This run uses the ASAP7 PDK with modified .lib files. The gates' delay, capacitance and power values were changed, so the results differ from those of the original ASAP7. The other PDK files (.lef, .gds, wire RC) are unchanged.

$ cat src/rtl/fetch_stage.sv
// ---------------------------------------------------------------------------
// fetch_stage : instruction fetch + IF/ID pipeline register
//
// Holds the PC and fetches from instruction memory over a req/ready
// handshake. Each completed fetch is registered as {instruction, PC+4} for
// decode, and the top six instruction bits go to control_unit. Hazard stalls
// and branch/jump redirects (which flush IF/ID) arrive from later stages.
//
// Ports
//   i_clk, i_rst_n    clock, asynchronous active-low reset
//   i_stall           hold IF/ID, no new capture into IF/ID
//   i_redirect        load i_redirect_pc into the PC and flush IF/ID
//   i_redirect_pc     redirect target, bits [1:0] forced to 00
//   o_imem_req        fetch request valid
//   o_imem_addr       fetch address (the PC register)
//   i_imem_ready      memory completes the request this cycle
//   i_imem_rdata      instruction word, valid with o_imem_req && i_imem_ready
//   o_id_valid        IF/ID holds a live instruction
//   o_id_inst         IF/ID instruction
//   o_id_opcode       o_id_inst[31:26]
//   o_id_pc4          PC of o_id_inst + 4
// ---------------------------------------------------------------------------
module fetch_stage #(
   parameter int              PC_W     = 64,
   parameter logic [PC_W-1:0] RESET_PC = '0
) (
   input  logic            i_clk,
   input  logic            i_rst_n,
   input  logic            i_stall,
   input  logic            i_redirect,
   input  logic [PC_W-1:0] i_redirect_pc,
   output logic            o_imem_req,
   output logic [PC_W-1:0] o_imem_addr,
   input  logic            i_imem_ready,
   input  logic [31:0]     i_imem_rdata,
   output logic            o_id_valid,
   output logic [31:0]     o_id_inst,
   output logic [5:0]      o_id_opcode,
   output logic [PC_W-1:0] o_id_pc4
);

   // BOOT : one idle cycle after reset
   // REQ  : request outstanding, response goes to IF/ID (or hold)
   // DROP : request outstanding, response is discarded (redirect pending)
   // HELD : response captured while stalled, waiting to enter IF/ID
   typedef enum logic [1:0] {BOOT, REQ, DROP, HELD} state_t;

   state_t          r_state;
   logic [PC_W-1:0] r_pc;
   logic [PC_W-1:0] r_redir;
   logic [31:0]     r_hold_inst;
   logic [PC_W-1:0] r_hold_pc4;
   logic            r_id_valid;
   logic [31:0]     r_id_inst;
   logic [PC_W-1:0] r_id_pc4;

   logic [PC_W-1:0] w_tgt;
   logic [PC_W-1:0] w_pc4;

   // Word-align the target by masking, so every target bit is consumed.
   assign w_tgt = i_redirect_pc & ~PC_W'(3);
   assign w_pc4 = r_pc + PC_W'(4);   // wraps modulo 2^PC_W

   always_ff @(posedge i_clk or negedge i_rst_n) begin
      if (!i_rst_n) begin
         r_state     <= BOOT;
         r_pc        <= RESET_PC;
         r_redir     <= '0;
         r_hold_inst <= '0;
         r_hold_pc4  <= '0;
         r_id_valid  <= 1'b0;
         r_id_inst   <= '0;
         r_id_pc4    <= '0;
      end else begin
         case (r_state)
            BOOT: r_state <= REQ;
            REQ: begin
               if (i_imem_ready) begin
                  if (i_redirect) begin
                     // Response belongs to the wrong path: drop it.
                     r_pc       <= w_tgt;
                     r_id_valid <= 1'b0;
                     r_id_inst  <= '0;
                     r_id_pc4   <= '0;
                  end else if (!i_stall) begin
                     r_id_valid <= 1'b1;
                     r_id_inst  <= i_imem_rdata;
                     r_id_pc4   <= w_pc4;
                     r_pc       <= w_pc4;
                  end else begin
                     // Decode is stalled; park the word instead of losing it.
                     r_hold_inst <= i_imem_rdata;
                     r_hold_pc4  <= w_pc4;
                     r_pc        <= w_pc4;
                     r_state     <= HELD;
                  end
               end else if (i_redirect) begin
                  // Address must stay stable until ready, so remember the
                  // target and discard the in-flight response later.
                  r_redir    <= w_tgt;
                  r_id_valid <= 1'b0;
                  r_id_inst  <= '0;
                  r_id_pc4   <= '0;
                  r_state    <= DROP;
               end
            end
            DROP: begin
               if (i_imem_ready) begin
                  r_pc    <= i_redirect ? w_tgt : r_redir;
                  r_state <= REQ;
               end else if (i_redirect) begin
                  r_redir <= w_tgt;
               end
               if (i_redirect) begin
                  r_id_valid <= 1'b0;
                  r_id_inst  <= '0;
                  r_id_pc4   <= '0;
               end
            end
            HELD: begin
               if (i_redirect) begin
                  r_pc       <= w_tgt;
                  r_id_valid <= 1'b0;
                  r_id_inst  <= '0;
                  r_id_pc4   <= '0;
                  r_state    <= REQ;
               end else if (!i_stall) begin
                  r_id_valid <= 1'b1;
                  r_id_inst  <= r_hold_inst;
                  r_id_pc4   <= r_hold_pc4;
                  r_state    <= REQ;
               end
            end
            default: r_state <= BOOT;
         endcase
      end
   end

   assign o_imem_req  = (r_state == REQ) || (r_state == DROP);
   assign o_imem_addr = r_pc;
   assign o_id_valid  = r_id_valid;
   assign o_id_inst   = r_id_inst;
   assign o_id_opcode = r_id_inst[31:26];
   assign o_id_pc4    = r_id_pc4;

endmodule
$ cat config.mk
export PLATFORM = asap7
export DESIGN_NAME = fetch_stage
export DESIGN_NICKNAME = d
export VERILOG_FILES = /design/src/rtl/fetch_stage.sv
export SDC_FILE = /design/constraint.sdc
export NUM_CORES = 1
export LEC_CHECK = 0
export BC_NLDM_LIB_FILES = /design/modified/asap7sc7p5t_AO_RVT_FF_nldm_211120.lib /design/modified/asap7sc7p5t_INVBUF_RVT_FF_nldm_220122.lib /design/modified/asap7sc7p5t_OA_RVT_FF_nldm_211120.lib /design/modified/asap7sc7p5t_SIMPLE_RVT_FF_nldm_211120.lib /design/modified/asap7sc7p5t_SEQ_RVT_FF_nldm_220123.lib
export BUFFER_PORTS_ARGS = -buffer_cell BUFx4_ASAP7_75t_R
export CAP_MARGIN = 20
export CORE_UTILIZATION = 53
export CORNER = BC
export CTS_BUF_LIST = BUFx16f_ASAP7_75t_R
export DETAILED_ROUTE_END_ITERATION = 12
export GPL_TIMING_DRIVEN = 0
export PLACE_DENSITY = 0.78
export SLEW_MARGIN = 0
export SYNTH_ARGS = -nofsm -noshare
export SYNTH_HDL_FRONTEND = slang
export SYNTH_SLANG_ARGS = --single-unit
$ cat constraint.sdc
# times in ps, capacitances in fF
create_clock -name i_clk -period 270 [get_ports i_clk]
set_input_delay 40.5 -clock i_clk [delete_from_list [all_inputs] [get_ports i_clk]]
set_output_delay 40.5 -clock i_clk [all_outputs]
set_load 10 [all_outputs]
$ cat asap7_excerpts/config.mk
# Excerpt of asap7/config.mk
# The design's config.mk overrides what is set with ?=.
export DONT_USE_CELLS          = *x1p*_ASAP7* *xp*_ASAP7*
export DONT_USE_CELLS          += SDF* ICG*
export IO_PLACER_H             ?= M4
export IO_PLACER_V             ?= M5
export PLACE_DENSITY ?= 0.60
export MIN_ROUTING_LAYER       ?= M2
export MIN_CLK_ROUTING_LAYER   ?= M4
export MAX_ROUTING_LAYER       ?= M7
$ cat asap7_excerpts/tech.lef
# Excerpt of asap7/lef/asap7_tech_1x_201209.lef
LAYER M2
  TYPE ROUTING ;
  DIRECTION HORIZONTAL ;
  WIDTH 0.018 ;
  PITCH 0.045 0.036 ;
END M2
LAYER M3
  TYPE ROUTING ;
  DIRECTION VERTICAL ;
  PITCH 0.036 ;
  WIDTH 0.018 ;
END M3
LAYER M4
  TYPE ROUTING ;
  DIRECTION HORIZONTAL ;
  PITCH 0.048 ;
  WIDTH 0.024 ;
END M4
LAYER M5
  TYPE ROUTING ;
  DIRECTION VERTICAL ;
  PITCH 0.048 ;
  WIDTH 0.024 ;
END M5
LAYER M6
  TYPE ROUTING ;
  DIRECTION HORIZONTAL ;
  PITCH 0.064 ;
  WIDTH 0.032 ;
END M6
LAYER M7
  TYPE ROUTING ;
  DIRECTION VERTICAL ;
  PITCH 0.064 ;
  WIDTH 0.032 ;
  TYPE ROUTING ;
  DIRECTION VERTICAL ;
END M7
# Excerpt of asap7/lef/asap7sc7p5t_28_R_1x_220121a.lef
SITE asap7sc7p5t
  CLASS CORE ;
  SIZE 0.054 BY 0.270 ;
END asap7sc7p5t
$ cat asap7_excerpts/setRC.tcl
# Excerpt of asap7/setRC.tcl
# kohm/um and fF/um, for estimates until the routed wires are extracted.
set_layer_rc -layer M2 -resistance 4.62311E-02 -capacitance 1.84542E-01
set_layer_rc -layer M3 -resistance 3.63251E-02 -capacitance 1.53955E-01
set_layer_rc -layer M4 -resistance 2.03083E-02 -capacitance 1.89434E-01
set_layer_rc -layer M5 -resistance 1.93005E-02 -capacitance 1.71593E-01
set_layer_rc -layer M6 -resistance 1.18619E-02 -capacitance 1.76146E-01
set_layer_rc -layer M7 -resistance 1.25311E-02 -capacitance 1.47030E-01
set_wire_rc -signal -resistance 3.23151E-02 -capacitance 1.73323E-01
set_wire_rc -clock -resistance 5.13971E-02 -capacitance 1.44549E-01
$ cat asap7_excerpts/modified/cells.lib
/* Modified .lib (not the original ASAP7 values) */
/* An excerpt, not the whole library; the values are the modified ones that the flow read. Cells:
   for some kinds of gate, the type with the most instances after synthesis (run 1). Some cells of
   the worst setup path after synthesis (run 1) are included. Some of that path's arcs have their
   delay table, with only the index points near the path's slews and loads. Where several tables fit
   an arc's edges, the slowest sets its delay; tables that set no delay on this path are left out.
   Further tables are examples, with their first few index points only. All files have the units and
   conditions of the first. Everything else is left out. */
/* /design/modified/asap7sc7p5t_AO_RVT_FF_nldm_211120.lib (modified) */
library (asap7sc7p5t_AO_RVT_FF_nldm_211120) {
  delay_model : table_lookup;
  capacitive_load_unit (1,ff);
  leakage_power_unit : "1pW";
  time_unit : "1ps";
  voltage_unit : "1V";
  nom_voltage : 0.77;
  lu_table_template (delay_template_7x7_x1) {
    variable_1 : input_net_transition;
    variable_2 : total_output_net_capacitance;
  }
  power_lut_template (power_template_7x7_x1) {
    variable_1 : input_transition_time;
    variable_2 : total_output_net_capacitance;
  }
  cell (AO21x1_ASAP7_75t_R) {
    area : 0.08748;
    leakage_power () {
      value : 94.3174;
    }
    pin (Y) {
      direction : output;
      function : "(A1 * A2) + (B)";
      internal_power () {
        related_pin : "B";
        when : "(!A1 * !A2)";
        rise_power (power_template_7x7_x1) {
          index_1 ("5, 10, 20");
          index_2 ("0.72, 1.44");
          values ( \
            "0.0934222, 0.0978173", \
            "0.0889365, 0.092553", \
            "0.08631, 0.0895883" \
          );
        }
      }
    }
    pin (A1) {
      direction : input;
      capacitance : 0.440206;
    }
    pin (A2) {
      direction : input;
      capacitance : 0.450263;
    }
    pin (B) {
      direction : input;
      capacitance : 0.450469;
    }
  }
  cell (AO221x1_ASAP7_75t_R) {
    area : 0.1458;
    pin (Y) {
      direction : output;
      function : "(A1 * A2) + (B1 * B2) + (C)";
      timing () {
        related_pin : "B1";
        timing_sense : positive_unate;
        timing_type : combinational;
        when : "(A1 * !A2 * B2 * !C)";
        cell_rise (delay_template_7x7_x1) {
          index_1 ("5, 10");
          index_2 ("0.72, 1.44");
          values ( \
            "18.6333, 21.4992", \
            "20.1204, 22.977" \
          );
        }
      }
    }
    pin (A1) {
      direction : input;
      capacitance : 0.372323;
    }
    pin (A2) {
      direction : input;
      capacitance : 0.348051;
    }
    pin (B1) {
      direction : input;
      capacitance : 0.405009;
    }
    pin (B2) {
      direction : input;
      capacitance : 0.381686;
    }
    pin (C) {
      direction : input;
      capacitance : 0.379433;
    }
  }
}
/* /design/modified/asap7sc7p5t_INVBUF_RVT_FF_nldm_220122.lib (modified) */
library (asap7sc7p5t_INVBUF_RVT_FF_nldm_211120) {
  lu_table_template (delay_template_7x7_x1) {
    variable_1 : input_net_transition;
    variable_2 : total_output_net_capacitance;
  }
  power_lut_template (power_template_7x7_x1) {
    variable_1 : input_transition_time;
    variable_2 : total_output_net_capacitance;
  }
  cell (BUFx2_ASAP7_75t_R) {
    area : 0.0729;
    leakage_power () {
      value : 119.161;
    }
    pin (Y) {
      direction : output;
      function : "A";
      timing () {
        related_pin : "A";
        timing_sense : positive_unate;
        timing_type : combinational;
        cell_fall (delay_template_7x7_x1) {
          index_1 ("10, 20, 40, 80");
          index_2 ("5.76, 11.52");
          values ( \
            "21.6622, 28.8103", \
            "24.8933, 31.998", \
            "30.0568, 37.2548", \
            "37.1767, 44.574" \
          );
        }
      }
    }
    pin (A) {
      direction : input;
      capacitance : 0.496256;
    }
  }
  cell (INVx1_ASAP7_75t_R) {
    area : 0.04374;
    leakage_power () {
      value : 52.1859;
    }
    pin (Y) {
      direction : output;
      function : "!A";
      timing () {
        related_pin : "A";
        timing_sense : negative_unate;
        timing_type : combinational;
        cell_rise (delay_template_7x7_x1) {
          index_1 ("5, 10");
          index_2 ("0.72, 1.44");
          values ( \
            "6.22915, 8.5977", \
            "8.00181, 10.6146" \
          );
        }
      }
      internal_power () {
        related_pin : "A";
        rise_power (power_template_7x7_x1) {
          index_1 ("5, 10");
          index_2 ("0.72, 1.44");
          values ( \
            "0.110841, 0.114156", \
            "0.106721, 0.108716" \
          );
        }
      }
    }
    pin (A) {
      direction : input;
      capacitance : 0.533298;
    }
  }
}
/* /design/modified/asap7sc7p5t_OA_RVT_FF_nldm_211120.lib (modified) */
library (asap7sc7p5t_OA_RVT_FF_nldm_211120) {
  lu_table_template (delay_template_7x7_x1) {
    variable_1 : input_net_transition;
    variable_2 : total_output_net_capacitance;
  }
  cell (OA21x2_ASAP7_75t_R) {
    area : 0.10206;
    leakage_power () {
      value : 156.279;
    }
    pin (Y) {
      direction : output;
      function : "(A1 * B) + (A2 * B)";
      timing () {
        related_pin : "B";
        timing_sense : positive_unate;
        timing_type : combinational;
        when : "(A1 * !A2)";
        cell_rise (delay_template_7x7_x1) {
          index_1 ("5, 10, 20");
          index_2 ("1.44, 2.88, 5.76");
          values ( \
            "16.0584, 18.5838, 22.9187", \
            "16.9673, 19.4911, 23.8263", \
            "18.7423, 21.2625, 25.6012" \
          );
        }
      }
    }
    pin (A1) {
      direction : input;
      capacitance : 0.581256;
    }
    pin (A2) {
      direction : input;
      capacitance : 0.609581;
    }
    pin (B) {
      direction : input;
      capacitance : 0.598142;
    }
  }
}
/* /design/modified/asap7sc7p5t_SIMPLE_RVT_FF_nldm_211120.lib (modified) */
library (asap7sc7p5t_SIMPLE_RVT_FF_nldm_250407) {
  lu_table_template (delay_template_7x7) {
    variable_1 : input_net_transition;
    variable_2 : total_output_net_capacitance;
  }
  cell (AND2x2_ASAP7_75t_R) {
    area : 0.08748;
    cell_leakage_power : 85.9061;
    leakage_power () {
      value : 85.9061;
    }
    pin (Y) {
      direction : output;
      function : "(A * B)";
      timing () {
        related_pin : "A";
        timing_sense : positive_unate;
        timing_type : combinational;
        cell_rise (delay_template_7x7) {
          index_1 ("5, 10, 20");
          index_2 ("1.44, 2.88");
          values ( \
            "14.0734, 16.4832", \
            "15.0128, 17.4203", \
            "16.6892, 19.1095" \
          );
        }
      }
    }
    pin (A) {
      direction : input;
      capacitance : 0.401524;
    }
    pin (B) {
      direction : input;
      capacitance : 0.409678;
    }
  }
  cell (NAND2x1_ASAP7_75t_R) {
    area : 0.08748;
    cell_leakage_power : 62.7996;
    leakage_power () {
      value : 62.7996;
    }
    pin (Y) {
      direction : output;
      function : "(!A) + (!B)";
      timing () {
        related_pin : "A";
        timing_sense : negative_unate;
        timing_type : combinational;
        cell_rise (delay_template_7x7) {
          index_1 ("5, 10, 20");
          index_2 ("0.72, 1.44");
          values ( \
            "9.38348, 11.8062", \
            "11.3667, 13.8039", \
            "14.8761, 17.776" \
          );
        }
      }
    }
    pin (A) {
      direction : input;
      capacitance : 0.744496;
    }
    pin (B) {
      direction : input;
      capacitance : 0.745579;
    }
  }
  cell (NOR2x1_ASAP7_75t_R) {
    area : 0.08748;
    cell_leakage_power : 62.8459;
    leakage_power () {
      value : 62.8459;
    }
    pin (Y) {
      direction : output;
      function : "(!A * !B)";
      timing () {
        related_pin : "A";
        timing_sense : negative_unate;
        timing_type : combinational;
        cell_rise (delay_template_7x7) {
          index_1 ("5, 10, 20");
          index_2 ("0.72, 1.44");
          values ( \
            "8.44325, 10.794", \
            "9.95984, 12.3856", \
            "11.9137, 14.8059" \
          );
        }
      }
    }
    pin (A) {
      direction : input;
      capacitance : 0.958707;
    }
    pin (B) {
      direction : input;
      capacitance : 0.971687;
    }
  }
  cell (OR4x1_ASAP7_75t_R) {
    area : 0.10206;
    cell_leakage_power : 75.1191;
    leakage_power () {
      value : 75.1191;
    }
    pin (Y) {
      direction : output;
      function : "(A) + (B) + (C) + (D)";
      timing () {
        related_pin : "D";
        timing_sense : positive_unate;
        timing_type : combinational;
        cell_fall (delay_template_7x7) {
          index_1 ("20, 40");
          index_2 ("0.72, 1.44, 2.88, 5.76");
          values ( \
            "35.2788, 38.9409, 44.9122, 54.9559", \
            "38.2971, 42.0369, 48.0943, 58.2238" \
          );
        }
      }
    }
    pin (A) {
      direction : input;
      capacitance : 0.492698;
    }
    pin (B) {
      direction : input;
      capacitance : 0.460234;
    }
    pin (C) {
      direction : input;
      capacitance : 0.459251;
    }
    pin (D) {
      direction : input;
      capacitance : 0.472832;
    }
  }
  cell (TIEHIx1_ASAP7_75t_R) {
    area : 0.04374;
    cell_leakage_power : 0.830252;
    leakage_power () {
      value : 0.830252;
    }
    pin (H) {
      direction : output;
      function : "1";
    }
  }
  cell (XNOR2x2_ASAP7_75t_R) {
    area : 0.16038;
    cell_leakage_power : 279.401;
    leakage_power () {
      value : 279.401;
    }
    pin (Y) {
      direction : output;
      function : "(A * B) + (!A * !B)";
      timing () {
        related_pin : "B";
        timing_sense : non_unate;
        timing_type : combinational;
        cell_rise (delay_template_7x7) {
          index_1 ("5, 10, 20, 40");
          index_2 ("1.44, 2.88");
          values ( \
            "20.2804, 22.5535", \
            "21.748, 24.0141", \
            "24.3823, 26.647", \
            "27.984, 30.251" \
          );
        }
      }
    }
    pin (A) {
      direction : input;
      capacitance : 0.844147;
    }
    pin (B) {
      direction : input;
      capacitance : 0.791185;
    }
  }
}
/* /design/modified/asap7sc7p5t_SEQ_RVT_FF_nldm_220123.lib (modified) */
library (asap7sc7p5t_SEQ_RVT_FF_nldm_220123) {
  lu_table_template (delay_template_7x7) {
    variable_1 : input_net_transition;
    variable_2 : total_output_net_capacitance;
  }
  power_lut_template (passive_power_template_7x1) {
    variable_1 : input_transition_time;
  }
  cell (DFFASRHQNx1_ASAP7_75t_R) {
    area : 0.37908;
    leakage_power () {
      value : 188.764;
    }
    pin (QN) {
      direction : output;
      function : "IQN";
      timing () {
        related_pin : "CLK";
        timing_sense : non_unate;
        timing_type : rising_edge;
        cell_fall (delay_template_7x7) {
          index_1 ("5, 10, 20");
          index_2 ("2.88, 5.76");
          values ( \
            "56.1079, 67.6679", \
            "57.9534, 69.5099", \
            "61.3189, 72.876" \
          );
        }
      }
    }
    pin (CLK) {
      direction : input;
      capacitance : 0.442774;
      internal_power () {
        when : "(!D * !RESETN * !SETN * !QN)";
        rise_power (passive_power_template_7x1) {
          index_1 ("5, 10");
          values ( \
            "0.311085, 0.306584" \
          );
        }
      }
    }
    pin (D) {
      direction : input;
      capacitance : 0.548618;
    }
    pin (RESETN) {
      direction : input;
      capacitance : 0.70656;
    }
    pin (SETN) {
      direction : input;
      capacitance : 1.02472;
    }
    ff (IQN,IQNN) {
      clear : "!SETN";
      clocked_on : "CLK";
      next_state : "!D";
      preset : "!RESETN";
    }
  }
}
Results with the modified .lib:
=== The excerpt's cells in the synthesized netlist (run 1) ===
{| class="wikitable"
|+ Instances and area
! cell !! number !! area (um2)
|-
| DFFASRHQNx1 || 323 || 122.443
|-
| INVx1 || 280 || 12.247
|-
| AO21x1 || 235 || 20.558
|-
| BUFx2 || 154 || 11.227
|-
| NOR2x1 || 122 || 10.673
|-
| OA21x2 || 98 || 10.002
|-
| AND2x2 || 72 || 6.299
|-
| NAND2x1 || 47 || 4.112
|-
| OR4x1 || 43 || 4.389
|-
| AO221x1 || 25 || 3.645
|-
| XNOR2x2 || 18 || 2.887
|-
| TIEHIx1 || 1 || 0.044
|-
| types not in the excerpt (26) || 503 || 64.225
|-
| all cells || 1921 || 272.748
|}

=== Worst setup path after synthesis (run 1), arc by arc ===
OpenSTA, ideal clock, no wires.

* Kind: register -> register
* Clock arrival at the launching flip-flop: 0.0 ps

{| class="wikitable"
|+ Arcs
! cell !! arc !! edges !! slew at the input (ps) !! fanout !! load capacitance (fF) !! cell delay (ps)
|-
| DFFASRHQNx1 || CLK -> QN || rise -> fall || 0.0 || 7 || 4.46 || 60.6
|-
| OR4x1 || B -> Y || fall -> fall || 41.2 || 4 || 3.14 || 50.0
|-
| OR3x1 || B -> Y || fall -> fall || 28.6 || 6 || 3.29 || 40.6
|-
| BUFx2 || A -> Y || fall -> fall || 27.1 || 10 || 8.19 || 29.7
|-
| OR4x1 || D -> Y || fall -> fall || 24.2 || 3 || 1.73 || 40.8
|-
| XNOR2x2 || B -> Y || fall -> rise || 19.9 || 3 || 1.30 || 24.1
|-
| AO221x1 || B1 -> Y || rise -> rise || 9.9 || 1 || 0.60 || 19.6
|-
| OA21x2 || B -> Y || rise -> rise || 10.0 || 1 || 0.55 || 15.4
|}

* Arrival: 280.8 ps
* Data required time: 252.2 ps
* Slack: -28.6 ps

Results with the modified .lib:
==> metrics.yaml, run 1 <==
power:
  swShare: 0.4262
  internal_power_uw: 4422
  p_per_area_nw_per_um2: 22240
  switching_power_uw: 3284
  combPwrFrac: 0.497
  leakagePower_uw: 0.2103
  seq_power_share: 0.340
  clockPowerShare: 0.164
  total_power_uw: 7706
  ir_drop_v: 0.01199
route:
  drtIter0Drc: 641
  avgRoutedWirePerCell_um: 2.740
  vias_per_cell: 8.053
  drt-total-wl_um: 7984
  postRouteAntennaNets: 0
  vias: 23470
  drc: 0
  firstDrtPassIters: 6
synthesis:
  postSynthCellCount: 1921
  netlist.area_leader.share: 0.4489
  synth_async_sr_flop_share: 1.000
  synth_area_leader_cell: "DFFASRHQNx1"
  synth.most_common_cell: "DFFASRHQNx1"
  synthFlopType: "DFFASRHQNx1"
  synthesis.area_um2: 272.7
  synth_area_leaders: "DFFASRHQNx1 45%, AO21x1 7.5%, INVx1 4.5%"
  avgSynthCellArea_um2: 0.1420
  ys_seq_area_frac: 0.4489
  synth_common_cells: "323 x DFFASRHQNx1, 280 x INVx1, 235 x AO21x1"
  synth.distinct_cells: 38
  ys_ff_latch: 323
  yosys_warnings: 1
layout:
  nets: 2836
  diodes: 0
  syn2layout_area_growth_pct: 27.07
  drive_above_1_share: 0.3570
setup_path:
  cp.required_ps: 308
  arrival_ps: 337
  endpoint_kind: "flop"
  critPathLaunchType: "flop"
  path_class: "reg2reg"
  cp_max_fo: 10
place:
  port_buffers: 266
  dp_hpwl_um: 5966
  gp_congestion: 0.6508
  pre_cts_ws_ps: -48.82
clock_tree:
  cts_tree: "built"
  cts.clk_slew.worst_paths_ps: 17
  cts_max_level: 1
  worstSkewPairLatency_ps: 60
  clock-root-buffer: "BUFx16f"
  cts_made_buffers: 20
  cts_sinks: 323
  cts_buffer_depth: 3
timing:
  setup_tns_ps: -1443
  fmax_ghz: 3.352
  setup_slack_ps: -28.34
  maxSlewViolCount: 0
  holdWs_ps: 5.330
  timing.final.crit_share: 1.105
  tightest_slew_ps: 220.7
  grt_setup_unrepaired: "yes"
  skew_ps: 7.380
  finalHoldViolations: 0
  period_needed_ps: 298.3
  timing.slew.headroom: 0.3103
  setup_viol: 110
floorplanning:
  die-height_um: 24.69
  start_util: 0.5379
  core-area_um2: 507.0
  rows: 83
  io_pins: 269
  die_area_um2: 609.3
  fp.dieW_um: 24.69
global_routing:
  grt_pass1_wl_um: 11770
  grt_use_total: 0.1523
  grt_pass1_vias: 20220
  grt_max_degree: 117
  overflow: 0
outcome:
  failed_checks: "negative setup slack"
  outcome: "finished with violations"
flow_run:
  cap_violations: 0
worst_hold_path:
  worstHoldPathType: "in2reg"
## placed cells by master, fill, tap and decap left out, types with 45 or more instances in the layout
cell type and instances:
AND2x2 71, AO21x1 234, AO22x1 72, AO32x1 65
AOI22x1 62, BUFx2 243, BUFx3 106, BUFx4 266
DFFASRHQNx1 323, INVx1 282, NAND2x1 46, NOR2x1 113
OA21x2 98, OA22x2 45, OAI22x1 53, TIEHIx1 323
## state kept, by name, indices dropped and copies added, names as in the netlist
register and flops:
o_id_pc4 64, o_imem_addr 64, r_hold_pc4 64, r_redir 64, o_id_inst 32, r_hold_inst 32, r_state 2, o_id_valid 1
## worst max-delay path, stage by stage (launching register included)
cell         delay [ps]
DFFASRHQNx1          58
OR4x1                42
OR3x2                43
OR2x2                31
BUFx3                20
BUFx12f              17
OA31x2               20
OR3x1                26
AOI22x1              14
## cells by family (layout without fill, tap and decap cells)
logic type / count (synthesis) / count (layout) / share of synthesized area
AOI/OAI and AO/OA: 746 / 746 / 0.3186
buffers and inverters: 443 / 948 / 0.08965
and+or+nand+nor: 388 / 388 / 0.1309
DFF: 323 / 323 / 0.4489
xor gates and xnor gates: 20 / 20 / 0.01176
other: 1 / 323 / 0.0001604
## through the flow
step           std cells  instance area (um2)  utilization
6_report            2914                346.6       0.6835
3_3_place_gp        2675                319.3       0.6298
5_1_grt             2914                346.6       0.6835
3_5_place_dp        2678                320.3       0.6317
2_1_floorplan       2243                287.3            -
4_1_cts             2883                343.3       0.6770
## repair_timing
item / 4_1_cts / 5_1_grt
pin swaps: 67 / 46
endpoints found under the hold margin: 158 / 0
resized for setup: 22 / 14
gates cloned: 1 / 0
setup buffers: 72 / 33
hold buffers: 97 / 0
endpoints found under the setup margin: 139 / 110
## power groups by stage
stage / logic (uW) / registers (uW) / clock network (uW)
2_1_floorplan: 2660 / 2620 / 0
5_1_grt: 3940 / 2640 / 1310
4_1_cts: 3710 / 2620 / 1260
3_3_place_gp: 3440 / 2700 / 0
3_5_place_dp: 3480 / 2700 / 0
6_report: 3830 / 2620 / 1260
## worst paths after layout
check	startpoint	end	slack, ps	cells after the start
max reg2reg	o_imem_addr[5]	o_imem_addr[55]	-28	8
max in group asynchronous	i_rst_n	o_id_pc4[17]	145	5
min reg2reg	r_hold_pc4[6]	r_hold_pc4[6]	46	1
max	o_imem_addr[5]	o_imem_addr[55]	-28	8
min	i_redirect_pc[60]	r_redir[60]	5	2
min in group asynchronous	i_rst_n	o_imem_addr[53]	8	3
## per-layer routing
metal / wire (um) / GRT usage
M6: 6 / 0
M4: 1375 / 0.04579
M2: 2483 / 0.3609
M3: 3847 / 0.3087
M7: 6 / 0
M5: 264 / 0.03298
## layout make-up
type,instances,area (um2)
tap,166,4.841
buffer,162,12.52
inverter,280,12.26
clock buffer,22,7.057
multi-input combinational,1154,127.2
sequential,323,122.4
tie,323,14.13
clock inverter,13,1.152
fill,2498,160.5
timing repair buffer,471,44.99
(Power assumes the default switching activity.)
==> inputs of run 2 (changes only) <==
--- a/config.mk
+++ b/config.mk
@@ -14,6 +14,7 @@
 export DETAILED_ROUTE_END_ITERATION = 12
 export GPL_TIMING_DRIVEN = 0
 export PLACE_DENSITY = 0.78
+export RECOVER_POWER = 50
 export SLEW_MARGIN = 0
 export SYNTH_ARGS = -nofsm -noshare
 export SYNTH_HDL_FRONTEND = slang
Results with the modified .lib:
==> run 2 against run 1 <==
The run ends with max-slew violations, negative setup slack unresolved. First-iteration DRC count decreased by 4.7%. Wire length about the same. Worst setup slack got worse by 0.45 ps. Fmax decreased by 0.15%. Critical path type unchanged.
==> metrics.yaml, run 2 (synthesis results as in run 1) <==
setup_path:
  crit_family: "simple AND/OR/NAND/NOR gates"
  reg2regPathDepth: 8  # unchanged
  cp_max_fo: 10  # unchanged
  path_cells: "OR4x1 > OR3x2 > OR2x2 > BUFx3 > BUFx12f > OA31x2 > OR3x1 > AOI22x1"
  cpPeakStageDelay_ps: 57  # about the same
  cp.required_ps: 308  # about the same
  critPathLaunchType: "flop"
  path_class: "reg2reg"
  r2r_end: "o_imem_addr[55]"
  slowest_stage: "DFFASRHQNx1"
  reg2reg_from: "o_imem_addr[5]"
  worst-path-buf-inv: 2  # unchanged
  rrSetupSlack_ps: -29  # about the same
  arrival_ps: 337  # about the same
  critPathLaunch: "o_imem_addr[5]"
  endpoint_kind: "flop"
route:
  vias: 23380  # -0.36%
  avgRoutedWirePerCell_um: 2.741  # about the same
  vias_per_cell: 8.023  # -0.36%
  wl_m2_um: 2454  # -1.2%
  m3_length_um: 3858  # +0.29%
  route.m4.wl_um: 1404  # +2.1%
  drc: 0  # unchanged
  postRouteAntennaNets: 0  # unchanged
  firstDrtPassIters: 4  # -2
  drt-total-wl_um: 7987  # about the same
  drtIter0Drc: 611  # -4.7%
power:
  clockPowerShare: 0.164  # about the same
  internal_power_uw: 4414  # -0.17%
  p_per_area_nw_per_um2: 22280  # +0.20%
  leakagePower_uw: 0.2087  # -0.78%
  swShare: 0.4266  # about the same
  combPwrFrac: 0.496  # about the same
  ir_drop_v: 0.01199  # about the same
  switching_power_uw: 3284  # about the same
  seq_power_share: 0.340  # about the same
clock_tree:
  worstSkewPairLatency_ps: 60  # about the same
  cts_max_level: 1  # unchanged
  cts.clk_slew.worst_paths_ps: 15  # -2 ps
  cts_tree: "built"
  cts_buffer_depth: 3  # unchanged
  clock-root-buffer: "BUFx16f"
  cts_sinks: 323  # unchanged
  cts_made_buffers: 20  # unchanged
place:
  pre_cts_ws_ps: -48.82  # unchanged
  dp_hpwl_um: 5966  # unchanged
  gp_congestion: 0.6508  # unchanged
  dpl_cell_area_um2: 320.3  # unchanged
  port_buffers: 266  # unchanged
worst_hold_path:
  worstHoldPathType: "in2reg"
  hold_start: "i_redirect_pc[60]"
  whs_path_depth: 2  # unchanged
  hold_end: "r_redir[60]"
timing:
  grt_setup_unrepaired: "yes"
  finalHoldViolations: 0  # unchanged
  maxSlewViolCount: 35  # +35
  skew_ps: 6.914  # -0.4658 ps
  fmax_ghz: 3.347  # -0.15%
  timing.final.crit_share: 1.107  # +0.001670
  setup_slack_ps: -28.79  # -0.4509 ps
  timing.slew.headroom: -0.06563  # -0.3759
  tightest_slew_ps: 341.0  # +120.3 ps
  setup_viol: 107  # -2.7%
  period_needed_ps: 298.8  # +0.4509 ps
floorplanning:
  fp.dieW_um: 24.69  # unchanged
  core-area_um2: 507.0  # unchanged
  rows: 83  # unchanged
  die_area_um2: 609.3  # unchanged
  io_pins: 269  # unchanged
  die-height_um: 24.69  # unchanged
  start_util: 0.5379  # unchanged
flow_run:
  cap_violations: 0  # unchanged
outcome:
  outcome: "finished with violations"
  failed_checks: "max-slew violations, negative setup slack"
global_routing:
  overflow: 0  # unchanged
  grt_pass1_wl_um: 11770  # unchanged
  grt_pass1_vias: 20220  # unchanged
  grt_max_degree: 117  # unchanged
  grt_use_total: 0.1523  # unchanged
layout:
  fillCellCount: 2509  # +0.44%
  diodes: 0  # unchanged
  design_area_um2: 345.5  # -0.31%
  nets: 2836  # unchanged
  syn2layout_area_growth_pct: 26.68
  final_cell_mix: "323 x DFFASRHQNx1, 323 x TIEHIx1, 282 x INVx1"
  drive_above_1_share: 0.3570  # unchanged
-- run 2: cell types whose count changed in the layout (fill, tap and decap cells not counted) --
cell / delta
BUFx4f: +1
BUFx16f: -3
BUFx2: +13
BUFx6f: -1
BUFx4: -10
-- run 2: metrics by stage --
stage	instances	utilization	total power (uW)	hold slack (ps)	TNS, ps
floorplan	2243	-	5280	20.22	-603.4
global placement	2675	0.6298	6137	45.03	-3217
detailed placement	2678	0.6317	6175	40.27	-3238
CTS	2883	0.6770	7589	0.3437	-596.5
global route	2914	0.6814	7889	1.812	-1359
finish	2914	0.6814	7698	4.963	-1330
-- run 2: timing repair --
| action | 4_1_cts | 5_1_grt |
|---|---|---|
| endpoints found under the setup margin | 139 | 110 |
| hold buffers | 97 | 0 |
| gates resized for setup | 22 | 14 |
| pin swaps | 67 | 46 |
| gates cloned | 1 | 0 |
| setup buffers | 72 | 33 |
| hold endpoints to repair | 158 | 0 |
-- run 2: power groups by stage --
stage               combinational (uW)  clock, uW  sequential [uW]
detailed placement                3480          0             2700
floorplan                         2660          0             2620
finish                            3820       1260             2620
global route                      3930       1310             2640
CTS                               3710       1260             2620
global placement                  3440          0             2700
-- run 2: layout make-up --
cell class / count / area, um2 / area share
clock inverter: 13 / 1.152 / 0.003334
multi-input combinational: 1154 / 127.2 / 0.3681
sequential: 323 / 122.4 / 0.3544
tie: 323 / 14.13 / 0.04089
timing repair buffer: 471 / 43.93 / 0.1271
inverter: 280 / 12.26 / 0.03549
tap: 166 / 4.841 / 0.01401
buffer: 162 / 12.52 / 0.03625
clock buffer: 22 / 7.057 / 0.02042
-- run 2: worst max-delay path by stage --
stage,to,slack [ps],depth (start not counted)
3_3_place_gp,o_imem_addr[57],-47,7
3_5_place_dp,o_imem_addr[57],-49,7
2_1_floorplan,o_imem_addr[56],-25,7
4_1_cts,r_hold_pc4[51],-19,9
6_report,o_imem_addr[55],-29,8
5_1_grt,o_imem_addr[57],-27,7
-- run 2: routing by layer --
layer	share of wire	up-vias	GRT usage
M4	0.18	277	0.04579
M1	-	8044	-
M2	0.31	12640	0.3609
M3	0.48	2412	0.3087
M7	0.00075	-	0
M5	0.033	4	0.03298
M6	0.00013	2	0
==> inputs of run 3 (changes only) <==
--- a/config.mk
+++ b/config.mk
@@ -15,6 +15,7 @@
 export GPL_TIMING_DRIVEN = 0
 export PLACE_DENSITY = 0.78
 export RECOVER_POWER = 50
+export SETUP_SLACK_MARGIN = 20.0
 export SLEW_MARGIN = 0
 export SYNTH_ARGS = -nofsm -noshare
 export SYNTH_HDL_FRONTEND = slang
Results with the modified .lib:
==> run 3 against run 2 <==
The run ends with negative setup slack unresolved. Combinational power rose by 1%. Fmax rose by 2.6%. Clock power down 3%. Design area is 0.73% higher. Non-clock buffer count is 10 higher. Sequential cell count is the same. Sequential share of layout area decreased by 0.26 points. Critical path depth decreased by 2. Count of clock-buffer cells in the layout is 1 lower. Total power about the same.
==> metrics.yaml, run 3 (synthesis results as in run 1) <==
clock_tree:
  cts_tree: "built"
  cts_max_level: 1  # unchanged
  cts_buffer_depth: 3  # unchanged
  cts_made_buffers: 19  # -5.0%
  worstSkewPairLatency_ps: 59  # about the same
  cts_sinks: 323  # unchanged
  clock-root-buffer: "BUFx16f"
  cts.clk_slew.worst_paths_ps: 16  # about the same
global_routing:
  grt_pass1_vias: 20430  # +1.0%
  overflow: 0  # unchanged
  grt_max_degree: 103  # -12%
  grt_use_total: 0.1521  # -0.0001690
  grt_pass1_wl_um: 11770  # about the same
layout:
  syn2layout_area_growth_pct: 27.61
  diodes: 0  # unchanged
  final_cell_mix: "323 x DFFASRHQNx1, 323 x TIEHIx1, 281 x INVx1"
  layout.cells.non_filler: 2923  # +0.31%
  final_core_util: 0.6864  # +0.005004
  drive_above_1_share: 0.3627  # +0.005726
  nets: 2845  # +0.32%
setup_path:
  cp.required_ps: 309  # about the same
  slowest_stage: "DFFASRHQNx1"
  cp_max_fo: 4  # -6
  worst-path-buf-inv: 0  # -2
  crit_family: "simple AND/OR/NAND/NOR gates"
  critPathLaunch: "o_imem_addr[37]"
  endpoint_kind: "flop"
  critPathLaunchType: "flop"
  cpPeakStageDelay_ps: 58  # about the same
  path_common_cell: "OR3x1"
  reg2reg_from: "o_imem_addr[37]"
  path_cells: "OR3x1 > OR3x1 > OR5x1 > OR4x1 > AOI21x1 > AO22x1"
  path_class: "reg2reg"
  arrival_ps: 330  # -7 ps
timing:
  setup_viol: 123  # +15%
  maxSlewViolCount: 0  # -100%
  finalHoldViolations: 0  # unchanged
  tightest_slew_ps: 292.4  # -48.61 ps
  timing.final.crit_share: 1.078  # -0.02816
  fmax_ghz: 3.434  # +2.6%
  setup_slack_ps: -21.18  # +7.604 ps
  timing.slew.headroom: 0.08629  # +0.1519
  skew_ps: 5.934  # -0.9798 ps
  setup_tns_ps: -850.2  # +480.1 ps
  grt_setup_unrepaired: "yes"
  period_needed_ps: 291.2  # -7.604 ps
route:
  drc: 0  # unchanged
  postRouteAntennaNets: 0  # unchanged
  drt-total-wl_um: 8002  # +0.19%
  avgRoutedWirePerCell_um: 2.738  # -0.12%
  vias_per_cell: 8.028  # about the same
  vias: 23470  # +0.37%
  drtIter0Drc: 579  # -5.2%
  firstDrtPassIters: 7  # +3
floorplanning:
  start_util: 0.5379  # unchanged
  fp.dieW_um: 24.69  # unchanged
  io_pins: 269  # unchanged
  rows: 83  # unchanged
  die_area_um2: 609.3  # unchanged
  core-area_um2: 507.0  # unchanged
  die-height_um: 24.69  # unchanged
worst_hold_path:
  worstHoldPathType: "in2reg"
  hold_start: "i_redirect_pc[16]"
outcome:
  failed_checks: "negative setup slack"
  outcome: "finished with violations"
place:
  dp_hpwl_um: 5972  # +0.10%
  dp_cells: 2678  # unchanged
  gp_congestion: 0.6478  # -0.46%
  port_buffers: 266  # unchanged
power:
  ir_drop_v: 0.01194  # -0.40%
  leakagePower_uw: 0.2158  # +3.4%
  p_per_area_nw_per_um2: 22100  # -0.81%
flow_run:
  cap_violations: 0  # unchanged
==> run 3: cell types whose count changed in the layout (fill, tap and decap cells not counted), moves of 2 or more <==
| cell | change |
|---|---|
| AND2x4 | +2 |
| AO21x1 | -2 |
| BUFx6f | +18 |
| BUFx2 | -18 |
| BUFx4f | +2 |
| BUFx4 | -6 |
| AND2x2 | -2 |
| AO21x2 | +2 |
| NOR2x1 | -4 |
| BUFx3 | +12 |
| NOR2x2 | +4 |
==> run 3: path summary, 6_finish.rpt <==
check	endpoint	slack, ps	cells after the start
worst min-delay path	r_redir[16]	3	2
worst min register to register	r_hold_pc4[7]	46	1
worst max register to register	o_imem_addr[57]	-21	6
min in group asynchronous	o_imem_addr[61]	34	3
max in group asynchronous	o_imem_addr[11]	-4	5
worst max-delay path	o_imem_addr[57]	-21	6
==> run 3: per-layer routing <==
| metal | share of wire | global-route usage | wire length, um | up-vias |
|---|---|---|---|---|
| M6 | 0.00075 | 0.0001012 | 6 | 4 |
| M2 | 0.31 | 0.3625 | 2470 | 12730 |
| M7 | 0.00087 | 0.001277 | 7 | - |
| M4 | 0.17 | 0.04547 | 1390 | 283 |
| M3 | 0.48 | 0.3065 | 3835 | 2379 |
| M1 | - | - | - | 8062 |
| M5 | 0.036 | 0.03271 | 291 | 10 |
==> run 3: what timing repair did <==
| item | in CTS | in global routing |
|---|---|---|
| setup buffers | 97 | 33 |
| setup endpoints to repair | 158 | 182 |
| hold buffers | 74 | 6 |
| cloned | 1 | 0 |
| pin swaps | 78 | 75 |
| endpoints found under the hold margin | 143 | 6 |
| resized for setup | 43 | 24 |
==> run 3: power by group <==
part / leakage [uW] / total (uW) / internal, uW / switching (uW)
sequential: 0.0366 / 2620 / 2240 / 379
combinational: 0.169 / 3860 / 1560 / 2300
clock: 0.0103 / 1220 / 616 / 604
==> run 3: worst register-to-register path: cells and delay by family (launching register included) <==
family	cells	stage delay, ps
AO/OA/AOI/OAI	2	40
flip-flops	1	58
AND/OR/NAND/NOR	4	174
==> run 3: final cells by class <==
type                    count  area, um2
flip-flops and latches    323      122.4
clock inverters            13      1.050
multi-input cells        1154      127.8
plain buffers             163      12.80
inverters                 280      12.29
fillers                  2522      159.0
repair buffers            480      46.01
clock buffers              21      6.736
well taps                 166      4.841
tie cells                 323      14.13
==> run 3: per-stage QoR <==
step,worst slack [ps],cell area (um2),hold slack (ps),power [uW]
final,-21.18,348.1,2.555,7692
after global routing,-23.38,348.1,0.1055,7878
after CTS,-16.14,345.0,0.06294,7597
after detailed placement,-49.55,321.3,39.38,6180
after global placement,-47.29,320.3,45.02,6142
after floorplan,-24.76,288.3,20.22,5286
